==> src/rtl/blur_pkg.sv <==
// Shared types and constants for the blur sequencer.
// State encoding, error codes and the window matrix type.
package blur_pkg;

    localparam int MAX_KERNEL = 7;

    typedef enum logic [2:0] {
        ST_NO_KERNEL,
        ST_BUILD,
        ST_READY,
        ST_COMPUTE,
        ST_OUTPUT,
        ST_ERROR
    } state_t;

    localparam logic [1:0] ERR_NONE    = 2'd0;
    localparam logic [1:0] ERR_BUILD   = 2'd1;
    localparam logic [1:0] ERR_TIMEOUT = 2'd2;
    localparam logic [1:0] ERR_SIZE    = 2'd3;

    typedef logic [MAX_KERNEL-1:0][MAX_KERNEL-1:0][7:0] win_t;

endpackage

==> src/rtl/blur_sequencer_if.sv <==
// Window and pixel handshakes of the blur sequencer.
// master: front end / writeback side, slave: the sequencer.
interface blur_sequencer_if #(
    parameter int N = 7
);
    logic                       win_valid;
    logic                       win_ready;
    logic [N-1:0][N-1:0][7:0]   win_matrix;
    logic                       pix_valid;
    logic                       pix_ready;
    logic [7:0]                 pix_data;

    modport master (
        output win_valid, win_matrix, pix_ready,
        input  win_ready, pix_valid, pix_data
    );

    modport slave (
        input  win_valid, win_matrix, pix_ready,
        output win_ready, pix_valid, pix_data
    );
endinterface

==> src/rtl/blur_watchdog.sv <==
// Timeout counter: cleared on wait entry, counts while enabled,
// and flags expiry on the last allowed cycle of the wait.
module blur_watchdog #(
    parameter int LIMIT = 1024
) (
    input  logic clk,
    input  logic n_rst,
    input  logic clear,
    input  logic enable,
    output logic expire
);
    localparam int CW = $clog2(LIMIT + 1);

    logic [CW-1:0] count;

    assign expire = enable && (count == CW'(LIMIT - 1));

    // Count cycles spent waiting; clear wins over enable.
    always_ff @(posedge clk or negedge n_rst) begin
        if (!n_rst) begin
            count <= '0;
        end else if (clear) begin
            count <= '0;
        end else if (enable && !expire) begin
            count <= count + CW'(1);
        end
    end
endmodule

==> src/rtl/blur_sequencer.sv <==
// Gaussian blur controller: sequences kernel builds and
// one-window-at-a-time convolutions with a watchdog.
module blur_sequencer #(
    parameter int MAX_KERNEL     = 7,
    parameter int KW             = $clog2(MAX_KERNEL),
    parameter int TIMEOUT_CYCLES = 1024
) (
    input  logic                      clk,
    input  logic                      n_rst,
    input  logic                      cfg_valid,
    input  logic [2:0]                cfg_sigma,
    input  logic [KW-1:0]             cfg_kernel_size,
    blur_sequencer_if.slave           bus,
    output logic                      kb_start,
    input  logic                      kb_done,
    input  logic                      kb_err,
    output logic [2:0]                kb_sigma,
    output logic [KW-1:0]             kb_kernel_size,
    output logic                      ck_start,
    input  logic                      ck_done,
    input  logic [7:0]                ck_pixel,
    output logic [MAX_KERNEL-1:0][MAX_KERNEL-1:0][7:0] ck_matrix,
    output logic [KW-1:0]             ck_kernel_size,
    output logic                      ck_clear,
    output logic                      busy,
    output logic [1:0]                err_code,
    output logic [15:0]               pix_count
);
    import blur_pkg::*;

    typedef logic [MAX_KERNEL-1:0][MAX_KERNEL-1:0][7:0] mat_t;

    state_t        state_q, state_d;
    logic [2:0]    sig_q, sig_d, psig_q, psig_d;
    logic [KW-1:0] size_q, size_d, psize_q, psize_d;
    logic          pend_q, pend_d;
    logic          kb_start_q, kb_start_d;
    logic          ck_clear_q, ck_clear_d;
    logic          ck_start_q, ck_start_d;
    logic          pix_valid_q, pix_valid_d;
    logic [7:0]    pix_data_q, pix_data_d;
    mat_t          mat_q, mat_d;
    logic [15:0]   cnt_q, cnt_d;
    logic [1:0]    err_q, err_d;

    logic          load;
    logic [2:0]    ld_sig;
    logic [KW-1:0] ld_size;
    logic          eff_pend;
    logic [2:0]    eff_sig;
    logic [KW-1:0] eff_size;
    logic          wd_clear, wd_en, wd_expire;

    function automatic logic size_ok(input logic [KW-1:0] s);
        return s[0] && (s >= KW'(3)) && (int'(s) <= MAX_KERNEL);
    endfunction

    assign wd_en = (state_q == ST_BUILD) || (state_q == ST_COMPUTE);

    blur_watchdog #(
        .LIMIT (TIMEOUT_CYCLES)
    ) u_wd (
        .clk    (clk),
        .n_rst  (n_rst),
        .clear  (wd_clear),
        .enable (wd_en),
        .expire (wd_expire)
    );

    assign bus.win_ready  = (state_q == ST_READY);
    assign bus.pix_valid  = pix_valid_q;
    assign bus.pix_data   = pix_data_q;
    assign busy           = !((state_q == ST_READY) ||
                              (state_q == ST_NO_KERNEL));
    assign kb_start       = kb_start_q;
    assign kb_sigma       = sig_q;
    assign kb_kernel_size = size_q;
    assign ck_start       = ck_start_q;
    assign ck_clear       = ck_clear_q;
    assign ck_matrix      = mat_q;
    assign ck_kernel_size = size_q;
    assign err_code       = err_q;
    assign pix_count      = cnt_q;

    // Next state and next register values; a config load is
    // resolved last so every state shares the same rebuild path.
    always_comb begin
        state_d     = state_q;
        sig_d       = sig_q;
        size_d      = size_q;
        psig_d      = psig_q;
        psize_d     = psize_q;
        pend_d      = pend_q;
        kb_start_d  = 1'b0;
        ck_clear_d  = 1'b0;
        ck_start_d  = 1'b0;
        pix_valid_d = pix_valid_q;
        pix_data_d  = pix_data_q;
        mat_d       = mat_q;
        cnt_d       = cnt_q;
        err_d       = err_q;
        wd_clear    = 1'b0;
        load        = 1'b0;
        ld_sig      = cfg_sigma;
        ld_size     = cfg_kernel_size;
        eff_pend    = pend_q || cfg_valid;
        eff_sig     = cfg_valid ? cfg_sigma : psig_q;
        eff_size    = cfg_valid ? cfg_kernel_size : psize_q;

        if (cfg_valid) begin
            pend_d  = 1'b1;
            psig_d  = cfg_sigma;
            psize_d = cfg_kernel_size;
        end

        unique case (state_q)
            ST_NO_KERNEL, ST_ERROR: begin
                if (cfg_valid) load = 1'b1;
            end
            ST_READY: begin
                if (cfg_valid) begin
                    load = 1'b1;
                end else if (bus.win_valid) begin
                    mat_d      = bus.win_matrix;
                    ck_start_d = 1'b1;
                    wd_clear   = 1'b1;
                    state_d    = ST_COMPUTE;
                end
            end
            ST_BUILD: begin
                if (kb_done) begin
                    if (kb_err) begin
                        state_d = ST_ERROR;
                        err_d   = ERR_BUILD;
                        pend_d  = 1'b0;
                    end else if (eff_pend) begin
                        load    = 1'b1;
                        ld_sig  = eff_sig;
                        ld_size = eff_size;
                    end else begin
                        state_d = ST_READY;
                    end
                end else if (wd_expire) begin
                    state_d = ST_ERROR;
                    err_d   = ERR_TIMEOUT;
                    pend_d  = 1'b0;
                end
            end
            ST_COMPUTE: begin
                if (ck_done) begin
                    pix_data_d  = ck_pixel;
                    pix_valid_d = 1'b1;
                    cnt_d       = cnt_q + 16'd1;
                    state_d     = ST_OUTPUT;
                end else if (wd_expire) begin
                    state_d = ST_ERROR;
                    err_d   = ERR_TIMEOUT;
                    pend_d  = 1'b0;
                end
            end
            ST_OUTPUT: begin
                if (bus.pix_ready) begin
                    pix_valid_d = 1'b0;
                    if (eff_pend) begin
                        load    = 1'b1;
                        ld_sig  = eff_sig;
                        ld_size = eff_size;
                    end else begin
                        state_d = ST_READY;
                    end
                end
            end
            default: state_d = ST_NO_KERNEL;
        endcase

        if (load) begin
            pend_d = 1'b0;
            sig_d  = ld_sig;
            size_d = ld_size;
            if (!size_ok(ld_size)) begin
                state_d = ST_ERROR;
                err_d   = ERR_SIZE;
            end else begin
                state_d    = ST_BUILD;
                kb_start_d = 1'b1;
                ck_clear_d = 1'b1;
                cnt_d      = '0;
                err_d      = ERR_NONE;
                wd_clear   = 1'b1;
            end
        end
    end

    // State and datapath registers; reset drops any pending config.
    always_ff @(posedge clk or negedge n_rst) begin
        if (!n_rst) begin
            state_q     <= ST_NO_KERNEL;
            sig_q       <= 3'd1;
            size_q      <= KW'(3);
            psig_q      <= '0;
            psize_q     <= '0;
            pend_q      <= 1'b0;
            kb_start_q  <= 1'b0;
            ck_clear_q  <= 1'b0;
            ck_start_q  <= 1'b0;
            pix_valid_q <= 1'b0;
            pix_data_q  <= '0;
            mat_q       <= '0;
            cnt_q       <= '0;
            err_q       <= ERR_NONE;
        end else begin
            state_q     <= state_d;
            sig_q       <= sig_d;
            size_q      <= size_d;
            psig_q      <= psig_d;
            psize_q     <= psize_d;
            pend_q      <= pend_d;
            kb_start_q  <= kb_start_d;
            ck_clear_q  <= ck_clear_d;
            ck_start_q  <= ck_start_d;
            pix_valid_q <= pix_valid_d;
            pix_data_q  <= pix_data_d;
            mat_q       <= mat_d;
            cnt_q       <= cnt_d;
            err_q       <= err_d;
        end
    end
endmodule

==> src/flat_wrapper.sv <==
// flat-port wrapper written by rule: the top's interface ports become plain ports
module blur_sequencer_flat import blur_pkg::*;
#(
    parameter int MAX_KERNEL     = 7,
    parameter int KW             = $clog2(MAX_KERNEL),
    parameter int TIMEOUT_CYCLES = 1024
)
  (clk, n_rst, cfg_valid, cfg_sigma, cfg_kernel_size, kb_start, kb_done, kb_err, kb_sigma, kb_kernel_size, ck_start, ck_done, ck_pixel, ck_matrix, ck_kernel_size, ck_clear, busy, err_code, pix_count, bus_win_valid, bus_win_matrix, bus_pix_ready, bus_win_ready, bus_pix_valid, bus_pix_data);
  blur_sequencer_if #(.N((7))) bus_i ();
  input  logic clk;
  input  logic n_rst;
  input  logic cfg_valid;
  input  logic [2:0] cfg_sigma;
  input  logic [KW-1:0] cfg_kernel_size;
  output logic kb_start;
  input  logic kb_done;
  input  logic kb_err;
  output logic [2:0] kb_sigma;
  output logic [KW-1:0] kb_kernel_size;
  output logic ck_start;
  input  logic ck_done;
  input  logic [7:0] ck_pixel;
  output logic [MAX_KERNEL-1:0][MAX_KERNEL-1:0][7:0] ck_matrix;
  output logic [KW-1:0] ck_kernel_size;
  output logic ck_clear;
  output logic busy;
  output logic [1:0] err_code;
  output logic [15:0] pix_count;
  input wire logic [$bits(bus_i.win_valid)-1:0] bus_win_valid;
  input wire logic [$bits(bus_i.win_matrix)-1:0] bus_win_matrix;
  input wire logic [$bits(bus_i.pix_ready)-1:0] bus_pix_ready;
  output wire logic [$bits(bus_i.win_ready)-1:0] bus_win_ready;
  output wire logic [$bits(bus_i.pix_valid)-1:0] bus_pix_valid;
  output wire logic [$bits(bus_i.pix_data)-1:0] bus_pix_data;
  assign bus_i.win_valid = bus_win_valid;
  assign bus_i.win_matrix = bus_win_matrix;
  assign bus_i.pix_ready = bus_pix_ready;
  assign bus_win_ready = bus_i.win_ready;
  assign bus_pix_valid = bus_i.pix_valid;
  assign bus_pix_data = bus_i.pix_data;
  blur_sequencer #(.MAX_KERNEL(MAX_KERNEL), .KW(KW), .TIMEOUT_CYCLES(TIMEOUT_CYCLES)) u_core (.clk(clk), .n_rst(n_rst), .cfg_valid(cfg_valid), .cfg_sigma(cfg_sigma), .cfg_kernel_size(cfg_kernel_size), .bus(bus_i), .kb_start(kb_start), .kb_done(kb_done), .kb_err(kb_err), .kb_sigma(kb_sigma), .kb_kernel_size(kb_kernel_size), .ck_start(ck_start), .ck_done(ck_done), .ck_pixel(ck_pixel), .ck_matrix(ck_matrix), .ck_kernel_size(ck_kernel_size), .ck_clear(ck_clear), .busy(busy), .err_code(err_code), .pix_count(pix_count));
endmodule
==> config.mk <==
export PLATFORM = asap7
export DESIGN_NAME = blur_sequencer_flat
export DESIGN_NICKNAME = d
export VERILOG_FILES = /design/src/rtl/blur_pkg.sv /design/src/rtl/blur_sequencer_if.sv /design/src/rtl/blur_watchdog.sv /design/src/rtl/blur_sequencer.sv /design/src/flat_wrapper.sv
export SDC_FILE = /design/constraint.sdc
export NUM_CORES = 1
export LEC_CHECK = 0
export BUFFER_PORTS_ARGS = -buffer_cell BUFx2_ASAP7_75t_R
export CORE_ASPECT_RATIO = 0.7
export CORE_MARGIN = 1
export CORE_UTILIZATION = 25
export CORNER = BC
export CTS_CLUSTER_SIZE = 16
export DETAILED_ROUTE_END_ITERATION = 12
export GPL_TIMING_DRIVEN = 0
export PLACE_DENSITY = 0.5
export SYNTH_ARGS = -nofsm -noshare
export SYNTH_HDL_FRONTEND = slang
export SYNTH_SLANG_ARGS = --single-unit
==> constraint.sdc <==
# times in ps, capacitances in fF
create_clock -name clk -period 220 [get_ports clk]
set_input_delay 44 -clock clk [delete_from_list [all_inputs] [get_ports clk]]
set_output_delay 44 -clock clk [all_outputs]
set_load 5 [all_outputs]
==> metrics.cfg <==
[yosys]
syn_area_sq_um = 285
synth_compound_area_share_pct = 14.3
synthDistinctLibCells = 34
synth-simple-area-share_pct = 16.2
synth_seq_area_share_pct = 59.5
synth_area_per_cell_sq_um = 0.145
ys.flop_type = DFFASRHQNx1
ys_ff_latch = 448
ys_async_sr_fraction_pct = 100
yosys_warnings = 1
yosys.area_share.adder_pct = 0
synth_xor_area_share_pct = 0.628
synth_cells = 1974
synth_comb_area_leader = simple AND/OR/NAND/NOR gates

[clock_tree]
root_buffer = BUFx8
cts-buffers-inserted = 31
clockBufferDepth = 3
cts_sinks = 448
clk_pin_slew_ps = 11
cts_tree = done
clock_latency_ps = 82
htreeDepth = 1

[route]
drc = 0
vias = 26400
viasPerCell = 5.95
drtPass1Iterations = 4
wl_mm = 9.89
ant_nets = 0
wire_per_inst_um = 2.23
drtIter0Drc = 403

[pwr]
p_leak_nw = 234
vdd_drop_max_mv = 8.52
power.total_w = 0.0162
power_density_nw_per_um2 = 35700

[cells_and_area]
n_antenna_cell = 0
final_common_cell = BUFx2
drive_above_1_share_pct = 55.6
areaGrowthSynthToFinish_pct = 59.2
layout.nets = 4590
layout_common_cells = 1729 x BUFx2, 448 x DFFASRHQNx1, 448 x TIEHIx1, 437 x INVx1, 410 x AO21x1
design_area_sq_um = 454
fin_cells = 4435

[worst_hold_path]
min_path_type = in2reg

[sta]
max_slew_margin_pct = 1.61
hold_violations = 0
rsz0062_at_grt = yes
worstMarginPinSlew_ps = 315
finalSetupViolCount = 480
final.period_utilization_pct = 111
max_freq_ghz = 4.10
fin_hold_ws_ps = 6.54
fin_crit_ps = 244
drv_slew = 0
setup_slack_ps = -24.0
clock_skew_ps = 11.2

[global_routing]
grt_max_degree = 99
grt_use_total_pct = 8.88
grt_pass1_vias = 23800
grtUsagem2_pct = 18.7
m3_usage_pct = 17.0
grt_pass1_wl_mm = 14.2
grt_use_m4_pct = 3.84
overflow = 0
busiest_layer = M2

[die]
core-area_sq_um = 1130
die_w_um = 42.4
io_pins = 847
die_y_um = 30.3
core.rowCount = 104
die-area_sq_um = 1280
start_util_pct = 25.2

[placement]
hpwl_mm = 7.39
numPlacedInstances = 3532
placed_cell_area_sq_um = 376
dp_slack_ps = -74.4
gp_congestion = 0.581
portBuffers = 846

[setup_path]
worst-r2r-setup-slack_ps = -23
cp_cell_sequence = BUFx2, BUFx2, BUFx2, BUFx8, BUFx16f, BUFx16f
timing.rr.end = u_core.ck_matrix[206]$_DFFE_PN0P_
path_class = in2async
crit_slowest_cell = BUFx16f
cp-end-kind = asynchronous set/reset pin
critical_path.endpoint = u_core.ck_matrix[63]$_DFFE_PN0P_
crit_required_ps = 317
worst-path-max-fanout = 98
max_stage_delay_ps = 42
arrival_ps = 341
cp_common_cell = BUFx2
start_kind = input port
r2r_start = u_core.state_q[0]$_DFFE_PN0P_
startpoint = n_rst
reg2reg_depth = 9

[outcome]
status = finished with violations
violations = setup timing

[run]
max-cap-violations = 0

-- worst min path at each step --
stage	start	endpoint	slack, ps	cells past startpoint
after detailed placement	u_core.bus.pix_valid$_DFFE_PN0P_	u_core.bus.pix_valid$_DFFE_PN0P_	43	1
final	bus_win_matrix[274]	u_core.ck_matrix[274]$_DFFE_PN0P_	7	4
after global placement	u_core.bus.pix_valid$_DFFE_PN0P_	u_core.bus.pix_valid$_DFFE_PN0P_	42	1
after CTS	bus_win_matrix[121]	u_core.ck_matrix[121]$_DFFE_PN0P_	-17	3
after global routing	bus_win_matrix[274]	u_core.ck_matrix[274]$_DFFE_PN0P_	-0.1	4
after floorplan	n_rst	u_core.ck_kernel_size[0]$_DFFE_PN1P_	18	0
-- cells in the mapped netlist (all sizes together) (9+ instances only) --
library cell	count	area share (%)
OR3	20	0.66
BUF	104	2.7
AND3	25	0.77
NAND2	22	0.67
OA21	18	0.64
DFFASRHQN	448	60
INV	441	6.8
OR2	9	0.30
OAI21	9	0.37
AO21	410	13
AND2	407	12
NOR2	10	0.31
-- registers in the layout (all words and copies together), names as in the netlist --
| register | cells |
|---|---|
| u_core.pend_q | 1 |
| u_core.psig_q | 3 |
| u_core.ck_matrix | 392 |
| u_core.ck_kernel_size | 3 |
| u_core.err_code | 2 |
| u_core.ck_start | 1 |
| u_core.bus.pix_data | 8 |
| u_core.bus.pix_valid | 1 |
| u_core.pix_count | 16 |
| u_core.kb_sigma | 3 |
| u_core.kb_start | 1 |
| u_core.state_q | 3 |
| u_core.u_wd.count | 11 |
| u_core.psize_q | 3 |
-- cells by family after synthesis --
group | Yosys count
buffers and inverters | 545
other | 1
AOI/OAI and AO/OA | 452
xor gates and xnor gates | 11
and+or+nand+nor | 517
DFF | 448
-- critical path, delay by kind of cell --
family   cells  cell delay [ps]
buf+inv      6              114
-- metrics by stage --
stage / util (%) / setup TNS, ps
finish: 40.1 / -6527
global placement: 33.0 / -212812
floorplan: - / -7.24
CTS: 38.9 / -8740
detailed placement: 33.2 / -23846
global route: 40.1 / -10800
-- power breakdown --
part / internal [W] / leakage [nW] / switching (W)
combinational: 0.00330 / 175 / 0.00504
sequential: 0.00504 / 49.6 / 0.000473
clock: 0.00124 / 9.59 / 0.00110
-- layout make-up --
type	count	area (sq um)
buffer	103	11.1
clock buffer	31	9.51
fill	5914	678
inverter	441	19.4
multi-input combinational	980	89.0
sequential	448	170
tap	261	7.61
tie	448	19.6
timing repair buffer	1723	128
-- layer usage --
metal / share of wire (%) / wire, um
M6: 0 / 0
M4: 10 / 1040
M3: 46 / 4570
M2: 36 / 3520
M5: 7.7 / 760
M7: 0 / 0
-- repair_timing --
item | in CTS | in global routing
cloned | 7 | 9
hold endpoints to repair | 507 | 60
setup endpoints to repair | 442 | 437
hold buffers | 717 | 114
setup buffers | 4 | 22
pin swaps | 1 | 3
No activity file was read; power rests on OpenSTA's default activity.
